### src/rtl/jtag_tap_responder.sv
// jtag_tap_responder: IEEE 1149.1 target-side TAP for emulation builds.
// All JTAG pins are oversampled in the clk domain. TCK edges are detected
// from the synchronized samples, so no TCK clock tree exists.
// Registers: IR, BYPASS, IDCODE and one USER data register that is
// visible to core logic.
module jtag_tap_responder #(
  parameter int                IR_W     = 5,
  parameter int                DR_W     = 32,
  parameter logic [31:0]       IDCODE   = 32'h0000_0001,
  parameter logic [IR_W-1:0]   INS_IDC  = 'h01,
  parameter logic [IR_W-1:0]   INS_USER = 'h02
) (
  input  logic            clk,
  input  logic            rst_a,
  input  logic            jtag_tck,
  input  logic            jtag_tms,
  input  logic            jtag_tdi,
  input  logic            jtag_trst_n,
  output logic            jtag_tdo,
  output logic            jtag_tdo_oe,
  input  logic [DR_W-1:0] user_dr_in,
  output logic [DR_W-1:0] user_dr_out,
  output logic            user_dr_upd,
  output logic [3:0]      tap_state,
  output logic [IR_W-1:0] ir_out
);

  typedef enum logic [3:0] {
    S_TLR    = 4'hF, S_RTI    = 4'hC,
    S_SEL_DR = 4'h7, S_CAP_DR = 4'h6, S_SH_DR  = 4'h2, S_EX1_DR = 4'h1,
    S_PAU_DR = 4'h3, S_EX2_DR = 4'h0, S_UPD_DR = 4'h5,
    S_SEL_IR = 4'h4, S_CAP_IR = 4'hE, S_SH_IR  = 4'hA, S_EX1_IR = 4'h9,
    S_PAU_IR = 4'hB, S_EX2_IR = 4'h8, S_UPD_IR = 4'hD
  } tap_state_e;

  typedef enum logic [1:0] {DR_BYP, DR_IDC, DR_USR} dr_sel_e;

  // Synchronizers. The third tck stage exists only for edge detection.
  logic [2:0] tck_sync_q,  tck_sync_d;
  logic [1:0] tms_sync_q,  tms_sync_d;
  logic [1:0] tdi_sync_q,  tdi_sync_d;
  logic [1:0] trst_sync_q, trst_sync_d;

  // TAP state and scan registers.
  tap_state_e      state_q,   state_d;
  logic [IR_W-1:0] ir_q,      ir_d;
  logic [IR_W-1:0] ir_sh_q,   ir_sh_d;
  logic [31:0]     idc_sh_q,  idc_sh_d;
  logic [DR_W-1:0] usr_sh_q,  usr_sh_d;
  logic            byp_q,     byp_d;
  logic            tdo_q,     tdo_d;
  logic            tdo_oe_q,  tdo_oe_d;
  logic [DR_W-1:0] dr_out_q,  dr_out_d;
  logic            dr_upd_q,  dr_upd_d;

  logic    tck_rise;
  logic    tck_fall;
  logic    tms_s;
  logic    tdi_s;
  logic    trst_s;
  dr_sel_e dr_sel;

  assign tck_rise = tck_sync_q[1] & ~tck_sync_q[2];
  assign tck_fall = ~tck_sync_q[1] & tck_sync_q[2];
  assign tms_s    = tms_sync_q[1];
  assign tdi_s    = tdi_sync_q[1];
  assign trst_s   = ~trst_sync_q[1];

  // 1149.1 state transition table, advanced once per TCK rise.
  function automatic tap_state_e next_tap(input tap_state_e s, input logic tms);
    case (s)
      S_TLR:    next_tap = tms ? S_TLR    : S_RTI;
      S_RTI:    next_tap = tms ? S_SEL_DR : S_RTI;
      S_SEL_DR: next_tap = tms ? S_SEL_IR : S_CAP_DR;
      S_CAP_DR: next_tap = tms ? S_EX1_DR : S_SH_DR;
      S_SH_DR:  next_tap = tms ? S_EX1_DR : S_SH_DR;
      S_EX1_DR: next_tap = tms ? S_UPD_DR : S_PAU_DR;
      S_PAU_DR: next_tap = tms ? S_EX2_DR : S_PAU_DR;
      S_EX2_DR: next_tap = tms ? S_UPD_DR : S_SH_DR;
      S_UPD_DR: next_tap = tms ? S_SEL_DR : S_RTI;
      S_SEL_IR: next_tap = tms ? S_TLR    : S_CAP_IR;
      S_CAP_IR: next_tap = tms ? S_EX1_IR : S_SH_IR;
      S_SH_IR:  next_tap = tms ? S_EX1_IR : S_SH_IR;
      S_EX1_IR: next_tap = tms ? S_UPD_IR : S_PAU_IR;
      S_PAU_IR: next_tap = tms ? S_EX2_IR : S_PAU_IR;
      S_EX2_IR: next_tap = tms ? S_UPD_IR : S_SH_IR;
      S_UPD_IR: next_tap = tms ? S_SEL_DR : S_RTI;
      default:  next_tap = S_TLR;
    endcase
  endfunction

  // Decode the current instruction into a data register select. Any
  // opcode other than IDCODE or USER, including all-ones, selects BYPASS.
  always_comb begin
    if (ir_q == INS_IDC)       dr_sel = DR_IDC;
    else if (ir_q == INS_USER) dr_sel = DR_USR;
    else                       dr_sel = DR_BYP;
  end

  // Shift the pin samples along their synchronizer chains.
  always_comb begin
    tck_sync_d  = {tck_sync_q[1:0], jtag_tck};
    tms_sync_d  = {tms_sync_q[0],   jtag_tms};
    tdi_sync_d  = {tdi_sync_q[0],   jtag_tdi};
    trst_sync_d = {trst_sync_q[0],  jtag_trst_n};
  end

  // TAP next-state and register actions. TRST wins over any TCK edge in
  // the same cycle.
  always_comb begin
    // NOTE: every variable gets a default first, so no path leaves a
    // value unassigned and no latch is inferred.
    state_d  = state_q;
    ir_d     = ir_q;
    ir_sh_d  = ir_sh_q;
    idc_sh_d = idc_sh_q;
    usr_sh_d = usr_sh_q;
    byp_d    = byp_q;
    tdo_d    = tdo_q;
    tdo_oe_d = tdo_oe_q;
    dr_out_d = dr_out_q;
    dr_upd_d = 1'b0;

    if (trst_s) begin
      state_d  = S_TLR;
      ir_d     = INS_IDC;
      ir_sh_d  = '0;
      idc_sh_d = '0;
      usr_sh_d = '0;
      byp_d    = 1'b0;
      tdo_d    = 1'b0;
      tdo_oe_d = 1'b0;
    end else if (tck_rise) begin
      state_d = next_tap(state_q, tms_s);
      case (state_q)
        S_CAP_IR: begin
          ir_sh_d    = '0;
          ir_sh_d[0] = 1'b1;
        end
        S_SH_IR: begin
          ir_sh_d         = ir_sh_q >> 1;
          ir_sh_d[IR_W-1] = tdi_s;
        end
        S_UPD_IR: ir_d = ir_sh_q;
        S_CAP_DR: begin
          case (dr_sel)
            DR_IDC:  idc_sh_d = IDCODE;
            DR_USR:  usr_sh_d = user_dr_in;
            default: byp_d    = 1'b0;
          endcase
        end
        S_SH_DR: begin
          case (dr_sel)
            DR_IDC:  idc_sh_d = {tdi_s, idc_sh_q[31:1]};
            DR_USR: begin
              usr_sh_d         = usr_sh_q >> 1;
              usr_sh_d[DR_W-1] = tdi_s;
            end
            default: byp_d = tdi_s;
          endcase
        end
        S_UPD_DR: begin
          if (dr_sel == DR_USR) begin
            dr_out_d = usr_sh_q;
            dr_upd_d = 1'b1;
          end
        end
        default: ;
      endcase
      if (state_d == S_TLR) ir_d = INS_IDC;
    end else if (tck_fall) begin
      case (state_q)
        S_SH_IR: begin
          tdo_d    = ir_sh_q[0];
          tdo_oe_d = 1'b1;
        end
        S_SH_DR: begin
          case (dr_sel)
            DR_IDC:  tdo_d = idc_sh_q[0];
            DR_USR:  tdo_d = usr_sh_q[0];
            default: tdo_d = byp_q;
          endcase
          tdo_oe_d = 1'b1;
        end
        default: begin
          tdo_d    = 1'b0;
          tdo_oe_d = 1'b0;
        end
      endcase
    end
  end

  // State register with asynchronous reset. TRST is handled in the
  // next-state logic above because it is a synchronized input.
  always_ff @(posedge clk or posedge rst_a) begin
    if (rst_a) begin
      tck_sync_q  <= '0;
      tms_sync_q  <= '0;
      tdi_sync_q  <= '0;
      trst_sync_q <= '0;
      state_q     <= S_TLR;
      ir_q        <= INS_IDC;
      ir_sh_q     <= '0;
      idc_sh_q    <= '0;
      usr_sh_q    <= '0;
      byp_q       <= 1'b0;
      tdo_q       <= 1'b0;
      tdo_oe_q    <= 1'b0;
      dr_out_q    <= '0;
      dr_upd_q    <= 1'b0;
    end else begin
      // NOTE: non-blocking assignments, so each flop samples the values
      // from before this edge regardless of statement order.
      tck_sync_q  <= tck_sync_d;
      tms_sync_q  <= tms_sync_d;
      tdi_sync_q  <= tdi_sync_d;
      trst_sync_q <= trst_sync_d;
      state_q     <= state_d;
      ir_q        <= ir_d;
      ir_sh_q     <= ir_sh_d;
      idc_sh_q    <= idc_sh_d;
      usr_sh_q    <= usr_sh_d;
      byp_q       <= byp_d;
      tdo_q       <= tdo_d;
      tdo_oe_q    <= tdo_oe_d;
      dr_out_q    <= dr_out_d;
      dr_upd_q    <= dr_upd_d;
    end
  end

  assign jtag_tdo    = tdo_q;
  assign jtag_tdo_oe = tdo_oe_q;
  assign user_dr_out = dr_out_q;
  assign user_dr_upd = dr_upd_q;
  assign tap_state   = state_q;
  assign ir_out      = ir_q;

endmodule

### config.mk
export PLATFORM = asap7
export DESIGN_NAME = jtag_tap_responder
export DESIGN_NICKNAME = d
export VERILOG_FILES = /design/src/rtl/jtag_tap_responder.sv
export SDC_FILE = /design/constraint.sdc
export NUM_CORES = 1
export LEC_CHECK = 0
export ABC_AREA = 0
export BUFFER_PORTS_ARGS = -buffer_cell BUFx2_ASAP7_75t_R
export CAP_MARGIN = 20
export CORE_UTILIZATION = 50
export CORNER = WC
export CTS_CLUSTER_DIAMETER = 30
export DETAILED_ROUTE_END_ITERATION = 8
export GPL_TIMING_DRIVEN = 0
export HOLD_SLACK_MARGIN = 15.0
export PLACE_DENSITY = 0.72
export SKIP_CTS_REPAIR_TIMING = 1
export SLEW_MARGIN = 15
export SYNTH_ARGS = -nofsm -noshare
export SYNTH_HDL_FRONTEND = slang
export SYNTH_SLANG_ARGS = --single-unit
### constraint.sdc
# times in ps, capacitances in fF
create_clock -name clk -period 1200 [get_ports clk]
set_input_delay 240 -clock clk [delete_from_list [all_inputs] [get_ports clk]]
set_output_delay 240 -clock clk [all_outputs]
set_load 2 [all_outputs]
### asap7_excerpts/config.mk
# Excerpt of asap7/config.mk
# The design's config.mk overrides what is set with ?=.
export DONT_USE_CELLS          = *x1p*_ASAP7* *xp*_ASAP7*
export DONT_USE_CELLS          += SDF* ICG*
export IO_PLACER_H             ?= M4
export IO_PLACER_V             ?= M5
export MIN_ROUTING_LAYER       ?= M2
export MIN_CLK_ROUTING_LAYER   ?= M4
export MAX_ROUTING_LAYER       ?= M7
### asap7_excerpts/tech.lef
# Excerpt of asap7/lef/asap7_tech_1x_201209.lef
LAYER M1
  TYPE ROUTING ;
  DIRECTION VERTICAL ;
  PITCH 0.036 ;
  WIDTH 0.018 ;
END M1
LAYER M2
  TYPE ROUTING ;
  DIRECTION HORIZONTAL ;
  WIDTH 0.018 ;
  PITCH 0.045 0.036 ;
END M2
LAYER M3
  TYPE ROUTING ;
  DIRECTION VERTICAL ;
  PITCH 0.036 ;
  WIDTH 0.018 ;
END M3
LAYER M4
  TYPE ROUTING ;
  DIRECTION HORIZONTAL ;
  PITCH 0.048 ;
  WIDTH 0.024 ;
END M4
LAYER M5
  TYPE ROUTING ;
  DIRECTION VERTICAL ;
  PITCH 0.048 ;
  WIDTH 0.024 ;
END M5
LAYER M6
  TYPE ROUTING ;
  DIRECTION HORIZONTAL ;
  PITCH 0.064 ;
  WIDTH 0.032 ;
END M6
LAYER M7
  TYPE ROUTING ;
  DIRECTION VERTICAL ;
  PITCH 0.064 ;
  WIDTH 0.032 ;
  TYPE ROUTING ;
  DIRECTION VERTICAL ;
END M7
# Excerpt of asap7/lef/asap7sc7p5t_28_R_1x_220121a.lef
SITE asap7sc7p5t
  CLASS CORE ;
  SIZE 0.054 BY 0.270 ;
END asap7sc7p5t
### asap7_excerpts/setRC.tcl
# Excerpt of asap7/setRC.tcl
# kohm/um and fF/um, for estimates until the routed wires are extracted.
set_layer_rc -layer M2 -resistance 4.62311E-02 -capacitance 1.84542E-01
set_layer_rc -layer M3 -resistance 3.63251E-02 -capacitance 1.53955E-01
set_layer_rc -layer M4 -resistance 2.03083E-02 -capacitance 1.89434E-01
set_layer_rc -layer M5 -resistance 1.93005E-02 -capacitance 1.71593E-01
set_layer_rc -layer M6 -resistance 1.18619E-02 -capacitance 1.76146E-01
set_layer_rc -layer M7 -resistance 1.25311E-02 -capacitance 1.47030E-01
set_wire_rc -signal -resistance 3.23151E-02 -capacitance 1.73323E-01
set_wire_rc -clock -resistance 5.13971E-02 -capacitance 1.44549E-01
### asap7_excerpts/cells.lib
/* An excerpt, not the whole library; the values are those that the flow read. Cells: for some kinds
   of gate, the type with the most instances after synthesis of the first run. It also covers part
   of the worst setup path after synthesis of the first run. Some of that path's arcs have their
   delay table, with only the index points near the path's slews and loads. Where several tables fit
   an arc's edges, the slowest sets its delay; tables that set no delay on this path are left out.
   All files have the units and conditions of the first. Everything else is left out. */
/* asap7/lib/NLDM/asap7sc7p5t_INVBUF_RVT_SS_nldm_220122.lib.gz */
library (asap7sc7p5t_INVBUF_RVT_SS_nldm_211120) {
  delay_model : table_lookup;
  capacitive_load_unit (1,ff);
  leakage_power_unit : "1pW";
  time_unit : "1ps";
  voltage_unit : "1V";
  input_threshold_pct_fall : 50;
  input_threshold_pct_rise : 50;
  nom_temperature : 100;
  nom_voltage : 0.63;
  output_threshold_pct_fall : 50;
  output_threshold_pct_rise : 50;
  slew_lower_threshold_pct_fall : 10;
  slew_lower_threshold_pct_rise : 10;
  slew_upper_threshold_pct_fall : 90;
  slew_upper_threshold_pct_rise : 90;
  operating_conditions (PVT_0P63V_100C) {
    process : 1;
    temperature : 100;
    voltage : 0.63;
  }
  lu_table_template (delay_template_7x7_x1) {
    variable_1 : input_net_transition;
    variable_2 : total_output_net_capacitance;
  }
  cell (BUFx6f_ASAP7_75t_R) {
    area : 0.1458;
    pin (Y) {
      direction : output;
      function : "A";
      max_capacitance : 184.32;
      timing () {
        related_pin : "A";
        timing_sense : positive_unate;
        timing_type : combinational;
        cell_fall (delay_template_7x7_x1) {
          index_1 ("20, 40");
          index_2 ("5.76, 11.52");
          values ( \
            "32.1925, 37.8381", \
            "39.0962, 44.7122" \
          );
        }
      }
    }
    pin (A) {
      direction : input;
      capacitance : 1.11924;
    }
  }
  cell (INVx1_ASAP7_75t_R) {
    area : 0.04374;
    leakage_power () {
      value : 707.158;
    }
    pin (Y) {
      direction : output;
      function : "!A";
      max_capacitance : 46.08;
    }
    pin (A) {
      direction : input;
      capacitance : 0.578766;
    }
  }
}
/* asap7/lib/NLDM/asap7sc7p5t_OA_RVT_SS_nldm_211120.lib.gz */
library (asap7sc7p5t_OA_RVT_SS_nldm_211120) {
  lu_table_template (delay_template_7x7_x1) {
    variable_1 : input_net_transition;
    variable_2 : total_output_net_capacitance;
  }
  cell (OAI22x1_ASAP7_75t_R) {
    area : 0.1458;
    leakage_power () {
      value : 2409.13;
    }
    pin (Y) {
      direction : output;
      function : "(!A1 * !A2) + (!B1 * !B2)";
      max_capacitance : 46.08;
      timing () {
        related_pin : "B1";
        timing_sense : negative_unate;
        timing_type : combinational;
        when : "(A1 * A2 * !B2)";
        cell_rise (delay_template_7x7_x1) {
          index_1 ("10, 20, 40");
          index_2 ("0.72, 1.44");
          values ( \
            "18.8834, 23.5137", \
            "21.4183, 26.0464", \
            "25.8588, 31.0012" \
          );
        }
      }
    }
    pin (A1) {
      direction : input;
      capacitance : 0.986373;
    }
    pin (A2) {
      direction : input;
      capacitance : 1.12479;
    }
    pin (B1) {
      direction : input;
      capacitance : 0.900174;
    }
    pin (B2) {
      direction : input;
      capacitance : 1.03847;
    }
  }
}
/* asap7/lib/NLDM/asap7sc7p5t_SEQ_RVT_SS_nldm_220123.lib */
library (asap7sc7p5t_SEQ_RVT_SS_nldm_220123) {
  lu_table_template (delay_template_7x7) {
    variable_1 : input_net_transition;
    variable_2 : total_output_net_capacitance;
  }
  cell (DFFASRHQNx1_ASAP7_75t_R) {
    area : 0.37908;
    leakage_power () {
      value : 4004.39;
    }
    pin (QN) {
      direction : output;
      function : "IQN";
      max_capacitance : 46.08;
      timing () {
        related_pin : "CLK";
        timing_sense : non_unate;
        timing_type : rising_edge;
        cell_rise (delay_template_7x7) {
          index_1 ("5, 10");
          index_2 ("0.72, 1.44, 2.88");
          values ( \
            "75.4111, 83.5419, 97.0244", \
            "77.2531, 85.3986, 98.8772" \
          );
        }
      }
    }
    pin (CLK) {
      direction : input;
      capacitance : 0.433982;
    }
    pin (D) {
      direction : input;
      capacitance : 0.527811;
    }
    pin (RESETN) {
      direction : input;
      capacitance : 0.704025;
    }
    pin (SETN) {
      direction : input;
      capacitance : 1.02641;
    }
    ff (IQN,IQNN) {
      clear : "!SETN";
      clocked_on : "CLK";
      next_state : "!D";
      preset : "!RESETN";
    }
  }
}
/* asap7/lib/NLDM/asap7sc7p5t_SIMPLE_RVT_SS_nldm_211120.lib.gz */
library (asap7sc7p5t_SIMPLE_RVT_SS_nldm_211120) {
  lu_table_template (delay_template_7x7_x1) {
    variable_1 : input_net_transition;
    variable_2 : total_output_net_capacitance;
  }
  cell (AND3x1_ASAP7_75t_R) {
    area : 0.08748;
    pin (Y) {
      direction : output;
      function : "(A * B * C)";
      max_capacitance : 46.08;
      timing () {
        related_pin : "B";
        timing_sense : positive_unate;
        timing_type : combinational;
        cell_rise (delay_template_7x7_x1) {
          index_1 ("40, 80, 160");
          index_2 ("0.72, 1.44, 2.88, 5.76");
          values ( \
            "42.0792, 47.922, 58.1606, 77.1528", \
            "49.7232, 55.8127, 66.2877, 85.4191", \
            "61.1258, 67.4347, 78.0918, 97.4716" \
          );
        }
      }
      timing () {
        related_pin : "C";
        timing_sense : positive_unate;
        timing_type : combinational;
        cell_rise (delay_template_7x7_x1) {
          index_1 ("40, 80, 160");
          index_2 ("2.88, 5.76, 11.52");
          values ( \
            "57.3482, 76.3289, 113.352", \
            "63.8947, 83.0765, 120.132", \
            "73.7099, 93.0475, 130.483" \
          );
        }
      }
    }
    pin (A) {
      direction : input;
      capacitance : 0.548668;
    }
    pin (B) {
      direction : input;
      capacitance : 0.511133;
    }
    pin (C) {
      direction : input;
      capacitance : 0.510343;
    }
  }
  cell (NAND2x2_ASAP7_75t_R) {
    area : 0.1458;
    pin (Y) {
      direction : output;
      function : "(!A) + (!B)";
      max_capacitance : 92.16;
      timing () {
        related_pin : "A";
        timing_sense : negative_unate;
        timing_type : combinational;
        cell_fall (delay_template_7x7_x1) {
          index_1 ("40, 80");
          index_2 ("2.88, 5.76");
          values ( \
            "22.2711, 29.5477", \
            "28.4405, 37.457" \
          );
        }
      }
    }
    pin (A) {
      direction : input;
      capacitance : 1.79122;
    }
    pin (B) {
      direction : input;
      capacitance : 1.91095;
    }
  }
  cell (OR3x1_ASAP7_75t_R) {
    area : 0.08748;
    pin (Y) {
      direction : output;
      function : "(A) + (B) + (C)";
      max_capacitance : 46.08;
      timing () {
        related_pin : "C";
        timing_sense : positive_unate;
        timing_type : combinational;
        cell_fall (delay_template_7x7_x1) {
          index_1 ("20, 40");
          index_2 ("0.72, 1.44, 2.88, 5.76");
          values ( \
            "46.2898, 51.8108, 60.8392, 76.32", \
            "49.9615, 55.4759, 64.4735, 79.9924" \
          );
        }
      }
    }
    pin (A) {
      direction : input;
      capacitance : 0.549179;
    }
    pin (B) {
      direction : input;
      capacitance : 0.510903;
    }
    pin (C) {
      direction : input;
      capacitance : 0.511424;
    }
  }
}
* Word level (Yosys, flattened, before mapping)
Cells that the tools add are included.
Storage, ports and cells: register bits 123, word-level logic and storage cells 117, output and inout bits 44
Cells by class: muxes and demuxes 54, bitwise operators 4, eq/ne operators 32, reduce and logical (&&, ||, !) cells 13
Operators by type and width (count):
- 32-bit 2-to-1 mux | 8
- 32-bit case mux with 2 select lines | 2
- 4-bit case mux with 12 select lines | 1
- 4-bit equality test, second input constant | 9
- 5-bit 2-to-1 mux | 6
- 4-bit 2-to-1 mux | 5
- 3-bit != test, second input constant | 6
- 4-bit by 3-bit equality test with 1-bit output, second input constant | 4
- 1-bit 2-to-1 mux | 16
- 2-bit 2-to-1 mux | 8
- 4-bit AND reduction | 4
- 3-bit 2-to-1 mux | 4
- 5-bit case mux with 2 select lines | 1
- 3-bit by 1-bit != test with 1-bit output, second input constant | 3
- 4-bit by 2-bit equality test with 1-bit output, second input constant | 2
- 2-bit OR reduction | 4
- 1-bit case mux with 2 select lines | 3
- 2-bit AND reduction | 3
- 5-bit by 1-bit equality test with 1-bit output, second input constant | 1
- 5-bit by 2-bit equality test with 1-bit output, second input constant | 1
- 4-bit by 1-bit equality test with 1-bit output, second input constant | 1
- 4-bit logical NOT | 1
- 2-bit by 1-bit != test with 1-bit output, second input constant | 2
- 3-bit OR reduction | 1
- other kinds (5) | 7

* Longest topological paths before layout
Gate-level depths: netlist of the first run.
depth after elaboration 9, mapped depth 8

* Least setup slack after synthesis of the first run
OpenSTA, ideal clock, no wires.
path type register to register, start register ir_q[2] (netlist: ir_out[2]), end register idc_sh_q[13], setup time 40.6 ps, path slack 770.1 ps, arrival time 389.4 ps, clock period less this slack 429.9 ps, stages on the path, launching flop included 8, path buffers 2, cell sequence DFFASRHQNx1 AND3x1 AND3x1 NAND2x2 OR3x1 BUFx6f BUFx12f OAI22x1
Between the ends: word-level cells in the longest chain between the ends 6
Ends and longest elaborated chain:
- start, declared | RTL line 46 | logic [IR_W-1:0] ir_q, ir_d;
- start signal, assigned | RTL line 219 | ir_q <= ir_d;
- 5-bit by 2-bit equality test with 1-bit output | RTL line 96 | else if (ir_q == INS_USER) dr_sel = DR_USR;
- 2-bit 2-to-1 mux | RTL line 96
- 2-bit 2-to-1 mux * | RTL line 95 | if (ir_q == INS_IDC) dr_sel = DR_IDC;
- 2-bit by 1-bit equality test with 1-bit output * | RTL line 146, 153
- 3-bit != test (no line)
- 4-bit AND reduction (no line) *
- end signal, assigned | RTL line 221 | idc_sh_q <= idc_sh_d;
- end, declared | RTL line 48 | logic [31:0] idc_sh_q, idc_sh_d;
Mark *: on every way between the ends. The rest lies on a longest branch, timed or not. A chain may end at the register's enable or synchronous reset.

* Final worst setup path of the first run
start register state_q[3] (netlist: tap_state[3]), end output tap_state[3]
RTL lines:
- start, declared | RTL line 45 | tap_state_e state_q, state_d;
- start signal, assigned | RTL line 218 | state_q <= state_d;
- end, declared | RTL line 24 | output logic [3:0] tap_state,
No word-level cell between the ends.

* Use of the excerpt's cells after synthesis of the first run
Cells by type:
- DFFASRHQNx1 | count 123, area of all instances 46.627 sq um
- OAI22x1 | count 61, area of all instances 8.894 sq um
- INVx1 | count 51, area of all instances 2.231 sq um
- OR3x1 | count 15, area of all instances 1.312 sq um
- BUFx6f | count 6, area of all instances 0.875 sq um
- AND3x1 | count 6, area of all instances 0.525 sq um
- NAND2x2 | count 1, area of all instances 0.146 sq um
- other types (27) | count 239, area of all instances 24.217 sq um
- total | count 502, area of all instances 84.826 sq um

* Slew, load and delay along the worst setup path after synthesis of the first run
OpenSTA, ideal clock, no wires.
Launch: path type register to register, launch clock arrival 0.0 ps
Arcs:
- DFFASRHQNx1 | pins CLK to QN, transitions rise to rise, input transition 0.0 ps, output load 2.65 fF, cell delay 93.0 ps
- AND3x1 | pins B to Y, transitions rise to rise, input transition 58.9 ps, output load 2.46 fF, cell delay 59.0 ps
- AND3x1 | pins C to Y, transitions rise to rise, input transition 44.4 ps, output load 3.86 fF, cell delay 64.6 ps
- NAND2x2 | pins A to Y, transitions rise to fall, input transition 63.6 ps, output load 2.91 fF, cell delay 26.0 ps
- OR3x1 | pins C to Y, transitions fall to fall, input transition 29.3 ps, output load 1.71 fF, cell delay 55.2 ps
- BUFx6f | pins A to Y, transitions fall to fall, input transition 29.8 ps, output load 10.25 fF, cell delay 40.0 ps
- BUFx12f | pins A to Y, transitions fall to fall, input transition 24.6 ps, output load 8.98 fF, cell delay 32.6 ps
- OAI22x1 | pins B1 to Y, transitions fall to rise, input transition 15.8 ps, output load 0.53 fF, cell delay 19.1 ps
At the end point: arrival time 389.4 ps, required time 1159.4 ps, path slack 770.1 ps

==> flow_summary.toml, run 1 <==
[critical_path]
crit_path_end_kind = "output port"
reg2reg_depth = 7
crit_family = "flip-flops"
arrival_ps = 336
worstSetupPathDepth = 2
reg2reg_to = "idc_sh_q[16]"
crit_start = "tap_state[3]"
cp_max_fo = 5
rrSetupSlack_ps = 729
cp_num_buf_inv = 2
critical_path_class = "reg -> out"
cp-start-kind = "register"
rr_startpoint = "ir_out[2]"
cp_cell_sequence = "INVx1 > BUFx2"
required_ps = 960
crit_end = "tap_state[3]"
cp_slowest_cell = "DFFASRHQNx1"
crit_path_max_incr_delay_ps = 115

[clocking]
cts_tree = "built"
cts_max_path_buffers = 2
numCtsBuffers = 17
insertion_delay_ps = 122
cts.sinks = 123
path_clk_slew_ps = 22
cts-root-buf = "BUFx4"
h-tree-depth = 4

[synthesis]
synth.avg_cell_area_um2 = 0.169
synth_largest_area_cell = "DFFASRHQNx1"
synth-simple-area-share = 0.133
synth_top_area_frac = 0.550
synth.distinct_cells = 34
synth_comb_area_leader = "compound AO/OA/AOI/OAI gates"
synth_compound_area_frac = 0.241
async_flop_share = 1.00
synth_cells = 502
ys_warn_count = 1
ys_seq_elements = 123
synthAdderAreaFrac = 0
synthFlopType = "DFFASRHQNx1"
ys_seq_area_frac = 0.550
syn_area_um2 = 84.8
synth-xor-area-share = 0.00189
yosys-top-cells-area = "DFFASRHQNx1, OAI22x1, AOI21x1"

[flow_run]
maxCapViolCount = 0

[sta]
worst_slack_ps = 624
finalClockSkew_ps = 7.87
finalHoldViolCount = 0
finalCriticalPeriod_ps = 576
max_freq_mhz = 1740
tightest_slew_ps = 104
finalSetupViolations = 0
whs_ps = 61.9
timing.slew.headroom = 0.677
rsz0062_at_grt = "false"
setup_tns_ps = 0
final_max_slew_viol_count = 0
finalCritPeriodShare = 0.480

[route]
wl_per_cell_um = 1.84
drc = 0
wl_m3_um = 771
drt_iter0_drc = 175
routed-via-count = 5559
antenna_left = 0
first_pass_iters = 3
vias_per_cell = 6.66
wl_m2_um = 587
m4_length_um = 125
finalWirelength_um = 1540

[layout]
final_util = 0.642
diodes = 0
fin_nets = 766
final_cell_mix = "DFFASRHQNx1, TIEHIx1, BUFx2"
drive_above_1_share = 0.332
area_delta_synth_final_pct = 24.4

[floorplan]
core.rowCount = 47
die_h_um = 15.0
fp.dieW_um = 15.0
core_um2 = 164
io_pins = 82
die_area_um2 = 226
initial_utilization = 0.516

[global_routing]
grt-ovfl-total = 0
grt_pass1_wl_um = 2560
grt_usage = 0.0867
grt_max_degree = 29
grt_pass1_vias = 5226

[status]
outcome = "completed"

[power_and_ir_drop]
finalPower_uw = 180
powerDensity_nw_per_um2 = 1700
p_leak_uw = 1.13
vdd_drop_max_mv = 0.805

[worst_hold_path]
hold_class = "reg -> reg"

[placement]
gp_congestion = 0.558
post-dp-hpwl_um = 1130
preCtsSetupSlack_ps = 739
numPortBuffers = 81
## worst min path at each step
stage | start | slack, ps | depth (start not counted) | endpoint
5_1_grt | tms_sync_q[0] | 65 | 1 | tms_sync_q[1]
2_1_floorplan | tck_sync_q[0] | 67 | 1 | tck_sync_q[1]
3_5_place_dp | trst_sync_q[0] | 68 | 1 | trst_sync_q[1]
4_1_cts | tms_sync_q[0] | 63 | 1 | tms_sync_q[1]
6_report | tms_sync_q[0] | 62 | 1 | tms_sync_q[1]
3_3_place_gp | tdi_sync_q[0] | 67 | 1 | tdi_sync_q[1]
## state kept, by name, summed over array words and instances (netlist names)
register,count
byp_q,1
idc_sh_q,32
ir_out,5
ir_sh_q,5
jtag_tdo,1
jtag_tdo_oe,1
tap_state,4
tck_sync_q,3
tdi_sync_q,2
tms_sync_q,2
trst_sync_q,2
user_dr_out,32
user_dr_upd,1
usr_sh_q,32
## area by class of cell
type                    instances  area, um^2
tie cells                     123        5.38
clock inverters                 7       0.598
flip-flops and latches        123        46.6
multi-input cells             283        31.8
well taps                      94        2.74
fillers                       862        58.9
repair buffers                 85        7.19
clock buffers                  25        4.78
inverters                      57        2.68
plain buffers                  38        3.67
## report_power, final
| group | switching, uW | internal [uW] |
|---|---|---|
| Sequential | 0.559 | 55.3 |
| Combinational | 11.1 | 7.07 |
| Clock | 38.5 | 66.1 |
| Total | 50.2 | 129 |
## Yosys cell counts, types with 2 or more instances
library cell and instances:
INVx1 51, OA21x2 38, BUFx6f 6, OR4x1 2, OAI22x1 61, INVx2 4, OR5x1 3, DFFASRHQNx1 123
NAND3x1 2, AO21x1 16, NAND2x1 38, NOR2x1 7, OAI21x1 7, OR3x1 15, AND3x1 6, INVx4 2
BUFx3 13, BUFx2 16, AOI21x1 36, OA211x2 6, AND4x1 4, OR2x2 2, AND2x2 23, AND2x4 10
BUFx4f 2
## layer usage
layer,part of all wire,track usage
M5,0.036,0.0293
M3,0.50,0.167
M2,0.38,0.202
M6,0,0
M4,0.081,0.0306
M7,0,0
## stage by stage
stage,area (um^2),instances
4_1_cts,106,835
6_report,106,835
3_5_place_dp,100,803
3_3_place_gp,98.8,799
5_1_grt,106,835
2_1_floorplan,90.2,624
## cell families (layout without fill, tap and decap cells)
group,after synthesis,after routing
flops,123,123
xor+xnor,1,1
buf+inv,95,212
simple gates,115,115
compound gates,167,167
other cells,1,123
Power figures use the tool's default switching activity.
==> run 2, diff against run 1 <==
Settings changed: PLACE_DENSITY 0.72 to 0.75.
Clock period 1200 ps to 475 ps, I/O delays scaled along.
==> run 2 against run 1 <==
Against the previous run: global-route usage down 0.089 points; sequential share of layout area down 0.061 points; combinational power increased by 150%; final cell count up 0.84%; sequential power increased to 2.5 times the previous value; cell area up 0.14%; core utilization up 0.089 points; clock power increased by 150%; non-clock buffer count is 8 higher; die area is the same.
==> flow_summary.toml, run 2 (synthesis results as in run 1) <==
[sta]
finalCriticalPeriod_ps = 467
worst_slack_ps = 7.91
finalSetupViolations = 0
finalClockSkew_ps = 7.77
finalCritPeriodShare = 0.983
final_max_slew_viol_count = 0
setup_tns_ps = 0
tightest_slew_ps = 105
finalHoldViolCount = 0
timing.slew.headroom = 0.672
max_freq_mhz = 2140
whs_ps = 26.4
rsz0062_at_grt = "false"

[flow_run]
maxCapViolCount = 0

[layout]
final_util = 0.642
final_cell_mix = "DFFASRHQNx1, TIEHIx1, BUFx2"
diodes = 0
drive_above_1_share = 0.340
stdcell_area_um2 = 106
fin_nets = 774
area_delta_synth_final_pct = 24.6

[clocking]
cts_max_path_buffers = 2
numCtsBuffers = 17
cts_tree = "built"
cts.sinks = 123
path_clk_slew_ps = 20
cts-root-buf = "BUFx4"
insertion_delay_ps = 120
h-tree-depth = 4

[power_and_ir_drop]
p_seq_frac = 0.315
combPwrFrac = 0.105
p_leak_uw = 1.13
internal-power_uw = 327
power.share.switching = 0.268
clkPwrFrac = 0.580
p_switching_uw = 120
vdd_drop_max_mv = 2.40
powerDensity_nw_per_um2 = 4250

[global_routing]
grt_pass1_wl_um = 2540
grt_pass1_vias = 5166
grt_max_degree = 50
grt-ovfl-total = 0
grt_usage = 0.0858

[floorplan]
die_area_um2 = 226
die_h_um = 15.0
initial_utilization = 0.516
io_pins = 82
fp.dieW_um = 15.0
core.rowCount = 47
core_um2 = 164

[placement]
gp_congestion = 0.579
preCtsSetupSlack_ps = 16.1
placed_area_um2 = 99.6
post-dp-hpwl_um = 1130
numPortBuffers = 81

[worst_hold_path]
hold_class = "in -> async"

[critical_path]
arrival_ps = 547
cp_max_fo = 10
rrSetupSlack_ps = 8
cp-start-kind = "register"
critical_path_class = "reg -> reg"
crit_path_end_kind = "register"
required_ps = 555

[route]
first_pass_iters = 3
routed-via-count = 5618
wl_per_cell_um = 1.84
finalWirelength_um = 1550
antenna_left = 0
drc = 0
vias_per_cell = 6.67
drt_iter0_drc = 125

[status]
outcome = "completed"
-- run 2: changes by cell type in the layout (fill, tap and decap cells not counted), sizes merged --
cell / previous run / this run
INV: 64 / 60
BUF: 148 / 159
-- run 2: area by class of cell --
type                       instances  area, um^2
clock inverter                     3       0.248
inverter                          57        2.71
multi-input combinational        283        31.9
fill                             850        58.8
buffer                            38        3.67
sequential                       123        46.6
clock buffer                      28        5.03
tap                               94        2.74
tie                              123        5.38
timing repair buffer              93        7.39
-- run 2: power by group through the flow --
stage,sequential (uW),clock [uW],combinational [uW]
after floorplan,144,0,34.3
after global placement,145,0,43.2
after global routing,142,271,49.7
after CTS,142,263,45.6
final,142,260,47.0
after detailed placement,145,0,45.4
-- run 2: critical path, stage by stage (launching register included) --
cell and delay, ps:
DFFASRHQNx1 95, BUFx6f 41, INVx4 20, AND5x2 79, NAND2x2 31, OR3x1 58, BUFx6f 41, BUFx12f 35
OAI22x1 22
-- run 2: worst paths after layout --
kind | start | end | cells after the start
setup reg to reg | tap_state[1] | idc_sh_q[16] | 8
min in group clk | jtag_tdi | tdi_sync_q[0] | 3
setup / recovery | tap_state[1] | idc_sh_q[16] | 8
max in group asynchronous | rst_a | tap_state[0] | 4
hold / removal | rst_a | user_dr_out[1] | 3
hold reg to reg | tdi_sync_q[0] | tdi_sync_q[1] | 1
-- run 2: routing by layer --
layer	track usage	routed length, um
M6	0	0
M3	0.169	776
M7	0	0
M5	0.0295	57
M4	0.0259	148
M2	0.198	565
-- run 2: stage by stage --
step           total power [uW]  std cells
2_1_floorplan               179        624
5_1_grt                     463        842
3_5_place_dp                190        801
4_1_cts                     450        832
3_3_place_gp                188        799
6_report                    449        842
==> run 3, diff against run 2 <==
Settings changed: CORE_UTILIZATION 50 to 30, PLACE_DENSITY 0.75 to not set.
==> run 3 against run 2 <==
Against the previous run: wire length is 6.5% higher; cell area is 1.3% higher; maximum frequency is 1.3% higher; final cell count is 3.9% higher; global-route usage is 2.8 points lower; clock power is 3% lower; core utilization is 25 points lower.
==> flow_summary.toml, run 3 (synthesis results as in run 1) <==
[critical_path]
critical_path_class = "reg -> reg"
worstSetupPathDepth = 6
crit_family = "simple AND/OR/NAND/NOR gates"
cp_max_fo = 10
rr_startpoint = "tap_state[0]"
cp_slowest_cell = "DFFASRHQNx1"
rrSetupSlack_ps = 14
cp_cell_sequence = "BUFx4f > OR5x1 > OR4x2 > BUFx6f > AND2x4 > AOI21x1"
arrival_ps = 548
required_ps = 562
reg2reg_depth = 6
cp-start-kind = "register"
cp_num_buf_inv = 2
reg2reg_to = "user_dr_out[24]"
crit_path_max_incr_delay_ps = 105
crit_path_end_kind = "register"

[power_and_ir_drop]
p_switching_uw = 134
finalPower_uw = 440
p_leak_uw = 1.13
internal-power_uw = 304
clkPwrFrac = 0.571
p_seq_frac = 0.322
vdd_drop_max_mv = 1.59
combPwrFrac = 0.107
powerDensity_nw_per_um2 = 4110
power.share.switching = 0.306

[sta]
final_max_slew_viol_count = 0
max_freq_mhz = 2170
finalCriticalPeriod_ps = 461
finalCritPeriodShare = 0.970
rsz0062_at_grt = "false"
setup_tns_ps = 0
finalClockSkew_ps = 7.27
finalHoldViolCount = 0
tightest_slew_ps = 107
timing.slew.headroom = 0.667
finalSetupViolations = 0
whs_ps = 23.9

[floorplan]
initial_utilization = 0.308
io_pins = 82
die_area_um2 = 354
fp.dieW_um = 18.8
die_h_um = 18.8
core.rowCount = 61
core_um2 = 276

[worst_hold_path]
hold_depth = 3
worstHoldStart = "jtag_tms"
hold_class = "in -> reg"
holdPathEnd = "tms_sync_q[0]"

[layout]
diodes = 0
final_cell_mix = "DFFASRHQNx1, TIEHIx1, BUFx2"
drive_above_1_share = 0.345
fin_nets = 778
fill_cells = 1372
final-seq-area_um2 = 46.6
area_delta_synth_final_pct = 26.2
multi_input_area_um2 = 31.9

[clocking]
numCtsBuffers = 17
cts-root-buf = "BUFx4"
path_clk_slew_ps = 22
h-tree-depth = 4
cts_tree = "built"
cts.sinks = 123
cts_max_path_buffers = 2
insertion_delay_ps = 123

[route]
vias_per_cell = 6.31
drt_iter0_drc = 81
wl_per_cell_um = 1.88
first_pass_iters = 2
routed-via-count = 5522
antenna_left = 0
drc = 0
finalWirelength_um = 1650

[placement]
gp_congestion = 0.541
post-dp-hpwl_um = 1190
numPortBuffers = 81

[global_routing]
grt_pass1_wl_um = 2630
grt_pass1_vias = 4947
grt-ovfl-total = 0
grt_max_degree = 46
grt_usage = 0.0582

[flow_run]
maxCapViolCount = 0

[status]
outcome = "completed"
-- run 3: changes by cell type in the layout (fill, tap and decap cells not counted), sizes merged --
cell	change
INV	+6
BUF	-3
CKINVDC	+2
-- run 3: cell type report --
| cell class | count | area share |
|---|---|---|
| Multi-Input combinational cell | 283 | 0.298 |
| Clock inverter | 11 | 0.0132 |
| Inverter | 57 | 0.0257 |
| Tap cell | 122 | 0.0332 |
| Sequential cell | 123 | 0.436 |
| Timing Repair Buffer | 97 | 0.0719 |
| Clock buffer | 21 | 0.0376 |
| Buffer | 38 | 0.0346 |
| Tie cell | 123 | 0.0503 |
-- run 3: worst max-delay path by stage --
stage,startpoint,endpoint
6_report,tap_state[0],user_dr_out[24]
5_1_grt,tap_state[2],user_dr_out[26]
4_1_cts,ir_out[3],idc_sh_q[16]
3_5_place_dp,ir_out[2],idc_sh_q[14]
3_3_place_gp,rst_a,tap_state[0]
2_1_floorplan,ir_out[2],idc_sh_q[13]
-- run 3: power by group through the flow --
stage	Sequential, uW	Clock (uW)	Combinational [uW]
2_1_floorplan	144	0	34.3
3_3_place_gp	145	0	44.2
3_5_place_dp	145	0	46.0
4_1_cts	141	255	46.1
5_1_grt	142	265	50.3
6_report	141	251	47.1
-- run 3: per-layer routing --
layer	GRT usage	vias to the layer above	wire length (um)
M5	0.0233	0	67
M1	-	2061	-
M3	0.106	232	786
M2	0.137	3169	674
M6	0	0	0
M4	0.0210	60	119
M7	0	-	0
-- run 3: per-stage QoR --
stage               worst slack [ps]  area [um^2]   util  std cells
floorplan                       45.1         90.2      -        624
global placement                1.51         99.7  0.361        827
detailed placement              13.2          100  0.364        829
CTS                             8.96          106  0.384        861
global route                    1.27          107  0.388        875
finish                          14.1          107  0.388        875
-- run 3: worst reg2reg max path, stage by stage (launching register included) --
cell	delay, ps
DFFASRHQNx1	105
BUFx4f	51
OR5x1	72
OR4x2	96
BUFx6f	50
AND2x4	34
AOI21x1	18
